**src/rtl/snake_score_counter.sv**
```systemverilog
// Snake game score counter. It accumulates a packed 4-digit BCD score and tracks the session high score.
// It also drives the scoreboard display value and blinks score/high score after game over.
module snake_score_counter #(
   parameter int SCORE_WIDTH  = 16,
   parameter int POINTS       = 1,
   parameter int BLINK_CYCLES = 50000000
) (
   input  logic                   i_Clk,
   input  logic                   i_Rst,
   input  logic                   i_Start,
   input  logic                   i_Eat,
   input  logic                   i_GameOver,
   output logic [SCORE_WIDTH-1:0] o_Score,
   output logic [SCORE_WIDTH-1:0] o_HighScore,
   output logic [SCORE_WIDTH-1:0] o_Display,
   output logic [1:0]             o_State,
   output logic                   o_NewHigh
);

   localparam logic [1:0] ST_IDLE = 2'b00;
   localparam logic [1:0] ST_PLAY = 2'b01;
   localparam logic [1:0] ST_OVER = 2'b10;

   localparam int              CNT_W    = (BLINK_CYCLES > 2) ? $clog2(BLINK_CYCLES) : 1;
   localparam logic [CNT_W-1:0] CNT_LAST = CNT_W'(BLINK_CYCLES - 1);
   localparam logic [4:0]      PTS      = 5'(POINTS);

   logic [1:0]             r_State;
   logic [SCORE_WIDTH-1:0] r_Score;
   logic [SCORE_WIDTH-1:0] r_High;
   logic [SCORE_WIDTH-1:0] r_Display;
   logic                   r_NewHigh;
   logic [CNT_W-1:0]       r_Cnt;
   logic                   r_Phase;

   logic [1:0]             w_NState;
   logic [SCORE_WIDTH-1:0] w_NScore;
   logic [SCORE_WIDTH-1:0] w_NHigh;
   logic [SCORE_WIDTH-1:0] w_NDisplay;
   logic                   w_NNewHigh;
   logic [CNT_W-1:0]       w_NCnt;
   logic                   w_NPhase;
   logic [SCORE_WIDTH-1:0] w_Sum;
   logic [SCORE_WIDTH-1:0] w_Added;
   logic                   w_CarryOut;

   // Ripple decimal carry through all four digits; a carry out of the top digit means saturation.
   always_comb begin : bcd_add
      logic [4:0] v_dig;
      logic       v_c;
      v_c   = 1'b0;
      v_dig = '0;
      w_Sum = '0;
      for (int d = 0; d < 4; d++) begin
         v_dig = {1'b0, r_Score[4*d +: 4]} + ((d == 0) ? PTS : 5'd0) + {4'd0, v_c};
         if (v_dig > 5'd9) begin
            w_Sum[4*d +: 4] = 4'(v_dig - 5'd10);
            v_c             = 1'b1;
         end else begin
            w_Sum[4*d +: 4] = v_dig[3:0];
            v_c             = 1'b0;
         end
      end
      w_CarryOut = v_c;
   end

   assign w_Added = w_CarryOut ? 16'h9999 : w_Sum;

   always_comb begin
      w_NState   = r_State;
      w_NScore   = r_Score;
      w_NHigh    = r_High;
      w_NNewHigh = r_NewHigh;
      w_NCnt     = r_Cnt;
      w_NPhase   = r_Phase;
      case (r_State)
         ST_IDLE: begin
            if (i_Start) begin
               w_NState = ST_PLAY;
               w_NScore = '0;
            end
         end
         ST_PLAY: begin
            if (i_Eat) w_NScore = w_Added;
            // The high-score compare sees the post-add score when eat and game over coincide.
            if (i_GameOver) begin
               w_NState = ST_OVER;
               w_NCnt   = '0;
               w_NPhase = 1'b0;
               if (w_NScore > r_High) begin
                  w_NHigh    = w_NScore;
                  w_NNewHigh = 1'b1;
               end else begin
                  w_NNewHigh = 1'b0;
               end
            end
         end
         ST_OVER: begin
            if (i_Start) begin
               w_NState   = ST_PLAY;
               w_NScore   = '0;
               w_NNewHigh = 1'b0;
               w_NCnt     = '0;
               w_NPhase   = 1'b0;
            end else if (r_Cnt == CNT_LAST) begin
               w_NCnt   = '0;
               w_NPhase = ~r_Phase;
            end else begin
               w_NCnt = r_Cnt + 1'b1;
            end
         end
         default: w_NState = ST_IDLE;
      endcase
   end

   always_comb begin
      w_NDisplay = w_NHigh;
      case (w_NState)
         ST_PLAY: w_NDisplay = w_NScore;
         ST_OVER: w_NDisplay = w_NPhase ? w_NHigh : w_NScore;
         default: w_NDisplay = w_NHigh;
      endcase
   end

   always_ff @(posedge i_Clk) begin
      if (i_Rst) begin
         r_State   <= ST_IDLE;
         r_Score   <= '0;
         r_High    <= '0;
         r_Display <= '0;
         r_NewHigh <= 1'b0;
         r_Cnt     <= '0;
         r_Phase   <= 1'b0;
      end else begin
         r_State   <= w_NState;
         r_Score   <= w_NScore;
         r_High    <= w_NHigh;
         r_Display <= w_NDisplay;
         r_NewHigh <= w_NNewHigh;
         r_Cnt     <= w_NCnt;
         r_Phase   <= w_NPhase;
      end
   end

   assign o_Score     = r_Score;
   assign o_HighScore = r_High;
   assign o_Display   = r_Display;
   assign o_State     = r_State;
   assign o_NewHigh   = r_NewHigh;

endmodule

```
**config.mk**
```make
export PLATFORM = asap7
export DESIGN_NAME = snake_score_counter
export DESIGN_NICKNAME = d
export VERILOG_FILES = /design/src/rtl/snake_score_counter.sv
export SDC_FILE = /design/constraint.sdc
export NUM_CORES = 1
export LEC_CHECK = 0
export ABC_AREA = 1
export BUFFER_PORTS_ARGS = -buffer_cell BUFx2_ASAP7_75t_R
export CORE_ASPECT_RATIO = 0.6
export CORE_MARGIN = 2.5
export CORE_UTILIZATION = 48
export CORNER = BC
export DETAILED_ROUTE_END_ITERATION = 8
export PLACE_DENSITY = 0.7
export SETUP_SLACK_MARGIN = 10.0
export SLEW_MARGIN = 0
export SYNTH_ARGS = -nofsm -noshare
export SYNTH_HDL_FRONTEND = slang
export SYNTH_SLANG_ARGS = --single-unit
```
**constraint.sdc**
```tcl
# times in ps, capacitances in fF
create_clock -name i_Clk -period 500 [get_ports i_Clk]
set_input_delay 25 -clock i_Clk [delete_from_list [all_inputs] [get_ports i_Clk]]
set_output_delay 25 -clock i_Clk [all_outputs]
set_load 2 [all_outputs]
```
==> impl_metrics.py, run 1 <==
metrics = {
    "run_status": {
        "status": "completed",
    },
    "routing": {
        "wl_per_cell_um": 2.32,
        "maxUsedRoutingLayer": "M5",
        "first_iter_violations": 97,
        "wl_m2_um": 854,
        "drc": 0,
        "wl_m3_um": 748,
        "drt-total-wl_um": 1910,
        "vias": 6080,
        "final_antenna_net_count": 0,
        "wl_m4_um": 274,
        "dr.pass1.iters": 4,
        "vias_per_cell": 7.41,
    },
    "sta": {
        "hold_viol_final": 0,
        "tns_ps": 0,
        "setup_ws_ps": 29.5,
        "finalSetupViolations": 0,
        "worst_pin_slew_ps": 175,
        "worst_hold_slack_ps": 14.7,
        "slew_headroom_pct": 45.4,
        "rsz0062_at_grt": "false",
        "skew_ps": 3.18,
        "slew_violations": 0,
        "period_needed_ps": 471,
        "max_freq_mhz": 2130,
        "fin_crit_sh_pct": 94.1,
    },
    "logic_synthesis": {
        "ys_top_cells_by_area": "DFFHQNx1 28%, AOI21x1 9.6%, NOR2x1 7.2%",
        "synth-seq-cells": 78,
        "synth_cell_types": 35,
        "synthesis.nets": 702,
        "yosys_warnings": 1,
        "async_flop_share_pct": 0,
        "avgSynthCellArea_sq_um": 0.115,
        "synth_top_area_share_pct": 28.4,
        "synthTopCellsByCount": "128 x INVx1, 78 x DFFHQNx1, 66 x AOI21x1, 66 x NOR2x1, 60 x NAND2x1",
        "syn_inst": 697,
        "synth-main-ff-cell": "DFFHQNx1",
        "syn_area_sq_um": 80.0,
        "synth_top_cell_by_area": "DFFHQNx1",
        "yosysMostFrequentCell": "INVx1",
        "seq_area_frac_synth_pct": 28.4,
    },
    "placement": {
        "hpwlAfterDp_um": 1520,
        "place_ws_ps": 37.6,
        "place.gp.congestion": 0.576,
        "dp.cells": 805,
        "port_buffers": 55,
    },
    "critical_path": {
        "worstPathRequired_ps": 537,
        "crit_type": "flip-flop to flip-flop",
        "crit_path_end_kind": "flip-flop",
        "startpoint_type": "flip-flop",
        "critical_path_arrival_ps": 508,
        "crit_fanout": 11,
    },
    "cts": {
        "cts.sinks": 78,
        "clockBufferDepth": 2,
        "clkTransAtPathRegs_ps": 20,
        "cts_resized": 0,
        "htree_num_levels": 3,
        "clock-root-buffer": "BUFx4",
        "cts_post_setup_buffers_inserted": 0,
        "cts_tree": "built",
        "cts_hold_buffers": 0,
        "cts_buffers": 9,
        "clk_latency_ps": 50,
    },
    "die": {
        "dieArea_sq_um": 325,
        "num_rows": 36,
        "pin_count": 56,
        "dieWidth_um": 21.7,
        "start_util_pct": 49.6,
        "coreArea_sq_um": 161,
        "die_h_um": 15.0,
    },
    "power": {
        "power.leakage_nw": 56.6,
        "finalPower_w": 0.000573,
        "pwr_density_cell_nw_per_um2": 6580,
        "ir_worst_vdd_v": 0.00211,
    },
    "final_layout": {
        "antennaDiodeCount": 0,
        "layout-drive-gt1-share_pct": 23.2,
        "area_growth_pct": 8.99,
        "fin_cells": 821,
        "finalNetCount": 749,
    },
    "global_route": {
        "grt_pass1_wl_um": 2950,
        "grt_max_degree": 33,
        "grt_use_total_pct": 7.02,
        "grt_pass1_vias": 5350,
        "grt_remaining_overflow": 0,
    },
    "job": {
        "maxCapViolCount": 0,
    },
    "min_path": {
        "hold_class": "input port to flip-flop",
    },
}
## critical path, cell delays in order (launching register included)
cell and delay [ps]:
DFFHQNx1 54, NAND2x2 15, OAI21x1 22, OAI21x1 11, OAI21x1 22, OAI21x1 18
OAI21x1 28, OAI21x1 21, AOI21x1 46, AOI21x1 27, INVx1 17, NAND2x1 14
NAND2x1 12, NOR2x1 10, NAND2x1 18, INVx2 11, NAND2x1 12, OAI21x1 28
BUFx6f 27, NOR3x1 15, OAI21x1 10, AOI21x1 9
## cells by family after synthesis
| group | share of synthesized area [%] |
|---|---|
| simple gates | 27.0 |
| flops | 28.4 |
| buf+inv | 10.8 |
| compound gates | 29.0 |
| xor+xnor | 4.83 |
## per-layer routing
metal  GRT usage, %  up-vias
M7                0        -
M6                0        0
M5             1.09        0
M4             3.49       38
M3             11.0      408
M2             18.8     3269
M1                -     2365
## flip-flops by register name, indices dropped and copies added (netlist names)
name,count
o_State,2
o_Score,16
r_Phase,1
o_HighScore,16
r_Cnt,26
o_NewHigh,1
o_Display,16
## worst paths after layout
kind,from,endpoint,slack [ps],cells after the start
max,o_Score[1],o_Display[1],29,21
min,i_Rst,o_Display[12],15,2
max reg2reg,o_Score[1],o_Display[1],29,21
min reg2reg,r_Cnt[21],r_Cnt[21],41,1
## power breakdown
group	switching [W]	internal, W
Clock	0.0000958	0.000132
Sequential	0.00000384	0.000239
Combinational	0.0000721	0.0000312
Total	0.000172	0.000402
## layout make-up
cell class              count  area, sq um
repair buffers             64         4.91
flip-flops and latches     78         22.7
clock buffers              13         2.35
fillers                   855         74.0
inverters                 137         6.17
multi-input cells         454         48.6
well taps                  72         2.10
clock inverters             3        0.292
## through the flow
step	instance area [sq um]	util (%)
2_1_floorplan	80.0	-
3_3_place_gp	84.5	52.5
3_5_place_dp	84.5	52.5
4_1_cts	87.2	54.1
5_1_grt	87.2	54.1
6_report	87.2	54.1
## cell usage in the layout, fill, tap and decap left out, drive strengths merged, types with 28 or more instances in the layout
cell type  count
OAI21         48
AND3          36
AOI21         66
AO21          28
OA21          33
BUF           77
NAND2         61
NOR2          66
INV          140
DFFHQN        78
(Power assumes the default switching activity.)
==> run 2, diff against run 1 <==
- CORE_UTILIZATION: 48 -> 40
- PLACE_DENSITY: 0.7 -> 0.61
==> run 2 against run 1 <==
Against the previous run: global-route usage fell by 0.65 points; design area fell by 0.89%; critical path depth up 1; largest cell class unchanged; non-clock buffer count grew 1; worst setup slack gained 16 ps; register-to-register slack better by 16 ps; largest power group unchanged.
==> impl_metrics.py, run 2 (synthesized netlist as in run 1, its figures left out) <==
metrics = {
    "critical_path": {
        "worstPathCellList": "NAND2x2 -> OAI21x1 -> OAI21x1 -> OAI21x1 -> OAI21x1 -> OAI21x1 -> OAI21x1 -> AOI21x1 -> BUFx3 -> AOI21x1 -> INVx1 -> NAND2x1 -> NAND2x1 -> NOR2x1 -> NAND2x1 -> INVx2 -> NAND2x1 -> OAI21x1 -> BUFx3 -> NOR3x1 -> OAI21x1 -> AOI21x1",
        "reg2reg_depth": 22,
        "slowest_delay_ps": 54,
        "regToRegEndpoint": "o_Display[8]",
        "crit_fanout": 15,
        "critical_path.slowest_cell": "DFFHQNx1",
        "crit_type": "flip-flop to flip-flop",
        "worstPathRequired_ps": 536,
        "startpoint_type": "flip-flop",
        "critical_path_arrival_ps": 490,
        "crit_path_end_kind": "flip-flop",
        "crit_top_cell": "OAI21x1",
        "reg2reg_from": "o_Score[1]",
        "r2r_slack_ps": 46,
    },
    "final_layout": {
        "fillers": 1022,
        "layout-drive-gt1-share_pct": 23.3,
        "layout_commonest_cell": "INVx1",
        "post-route-cell-area_sq_um": 86.4,
        "final_cell_mix": "128 x INVx1, 78 x DFFHQNx1, 66 x NOR2x1, 66 x AOI21x1, 60 x NAND2x1",
        "largest_reg_flops": 26,
        "regArea_sq_um": 22.7,
        "area_growth_pct": 8.02,
        "multi_input_area_sq_um": 48.6,
        "antennaDiodeCount": 0,
        "finalNetCount": 750,
        "largest-register": "r_Cnt",
    },
    "global_route": {
        "grt_remaining_overflow": 0,
        "grt_max_degree": 33,
        "grt_use_total_pct": 6.38,
        "grt_pass1_vias": 5265,
        "grt_pass1_wl_um": 2950,
    },
    "routing": {
        "drt-total-wl_um": 1980,
        "drc": 0,
        "first_iter_violations": 114,
        "wl_per_cell_um": 2.39,
        "vias_per_cell": 7.36,
        "vias": 6097,
        "final_antenna_net_count": 0,
        "wl_m3_um": 730,
        "wl_m2_um": 963,
        "dr.pass1.iters": 4,
        "wl_m4_um": 228,
    },
    "cts": {
        "cts_resized": 0,
        "cts_hold_buffers": 0,
        "htree_num_levels": 3,
        "clkTransAtPathRegs_ps": 18,
        "cts_post_setup_buffers_inserted": 0,
        "clockBufferDepth": 2,
        "cts_tree": "built",
        "cts.sinks": 78,
        "cts_buffers": 9,
        "clock-root-buffer": "BUFx4",
        "clk_latency_ps": 48,
    },
    "sta": {
        "fin_crit_sh_pct": 90.8,
        "setup_ws_ps": 45.9,
        "period_needed_ps": 454,
        "worst_pin_slew_ps": 177,
        "max_freq_mhz": 2200,
        "hold_viol_final": 0,
        "slew_violations": 0,
        "skew_ps": 3.04,
        "tns_ps": 0,
        "slew_headroom_pct": 44.5,
        "rsz0062_at_grt": "false",
        "finalSetupViolations": 0,
        "worst_hold_slack_ps": 16.0,
    },
    "power": {
        "switching_share_pct": 31.7,
        "ir_worst_vdd_v": 0.00182,
        "pwr-share-comb_pct": 20.4,
        "power.switching_w": 0.000161,
        "pwr_density_cell_nw_per_um2": 5870,
        "power_frac_seq_pct": 47.9,
        "power.leakage_nw": 55.3,
        "intPower_w": 0.000346,
        "clock_power_share_pct": 31.6,
    },
    "die": {
        "coreArea_sq_um": 192,
        "num_rows": 39,
        "start_util_pct": 41.7,
        "die_h_um": 16.0,
        "dieArea_sq_um": 371,
        "pin_count": 56,
        "dieWidth_um": 23.3,
    },
    "min_path": {
        "hold_class": "input port to flip-flop",
        "whs_path_depth": 2,
        "hold_end": "o_Display[11]",
        "hp-start": "i_Rst",
    },
    "placement": {
        "port_buffers": 55,
        "hpwlAfterDp_um": 1570,
        "placed_cell_area_sq_um": 84.7,
        "place.gp.congestion": 0.603,
        "place_ws_ps": 49.0,
    },
    "run_status": {
        "status": "completed",
    },
    "job": {
        "maxCapViolCount": 0,
    },
}
run 2: cell count changes in the layout (fill, tap and decap cells not counted), sizes merged:
| cell | change |
|---|---|
| BUF | +2 |
| INV | -1 |
run 2: area by class of cell:
type / count / share of cell area, %
multi-input combinational: 454 / 56.3
timing repair buffer: 65 / 5.65
inverter: 137 / 7.14
clock buffer: 14 / 1.82
tap: 78 / 2.63
sequential: 78 / 26.3
clock inverter: 2 / 0.169
run 2: per-stage QoR:
stage | instances | power [W] | util, %
6_report | 828 | 0.000507 | 45.1
5_1_grt | 828 | 0.000520 | 45.1
4_1_cts | 828 | 0.000509 | 45.1
3_5_place_dp | 812 | 0.000355 | 44.2
3_3_place_gp | 812 | 0.000355 | 44.2
2_1_floorplan | 697 | 0.000344 | -
run 2: power by group through the flow:
stage                     Clock [W]  Sequential [W]  Combinational [W]
final                      0.000160        0.000243           0.000104
after global routing       0.000169        0.000243           0.000108
after CTS                  0.000162        0.000243           0.000103
after detailed placement          0        0.000252           0.000103
after global placement            0        0.000252           0.000103
after floorplan                   0        0.000251          0.0000932
run 2: worst max-delay path by stage:
stage | from | endpoint | slack [ps]
6_report | o_Score[1] | o_Display[8] | 46
4_1_cts | o_Score[1] | o_Display[4] | 52
5_1_grt | o_Score[1] | o_Display[11] | 27
3_3_place_gp | o_Score[1] | o_Display[8] | 58
3_5_place_dp | o_Score[1] | o_Display[14] | 49
2_1_floorplan | o_Score[1] | o_HighScore[5] | 91
run 2: routing by layer:
layer	vias to the layer above	share of wire [%]	global-route usage (%)
M2	3342	49	17.8
M1	2368	-	-
M7	-	0	0
M4	43	12	2.69
M3	342	37	9.47
M5	2	2.7	1.37
M6	0	0	0
run 2: worst max-delay path: cells and delay by family (launching register included):
kind / cells / cell delay, ps
simple gates: 7 / 101
flops: 1 / 54
buf+inv: 4 / 83
compound gates: 11 / 191
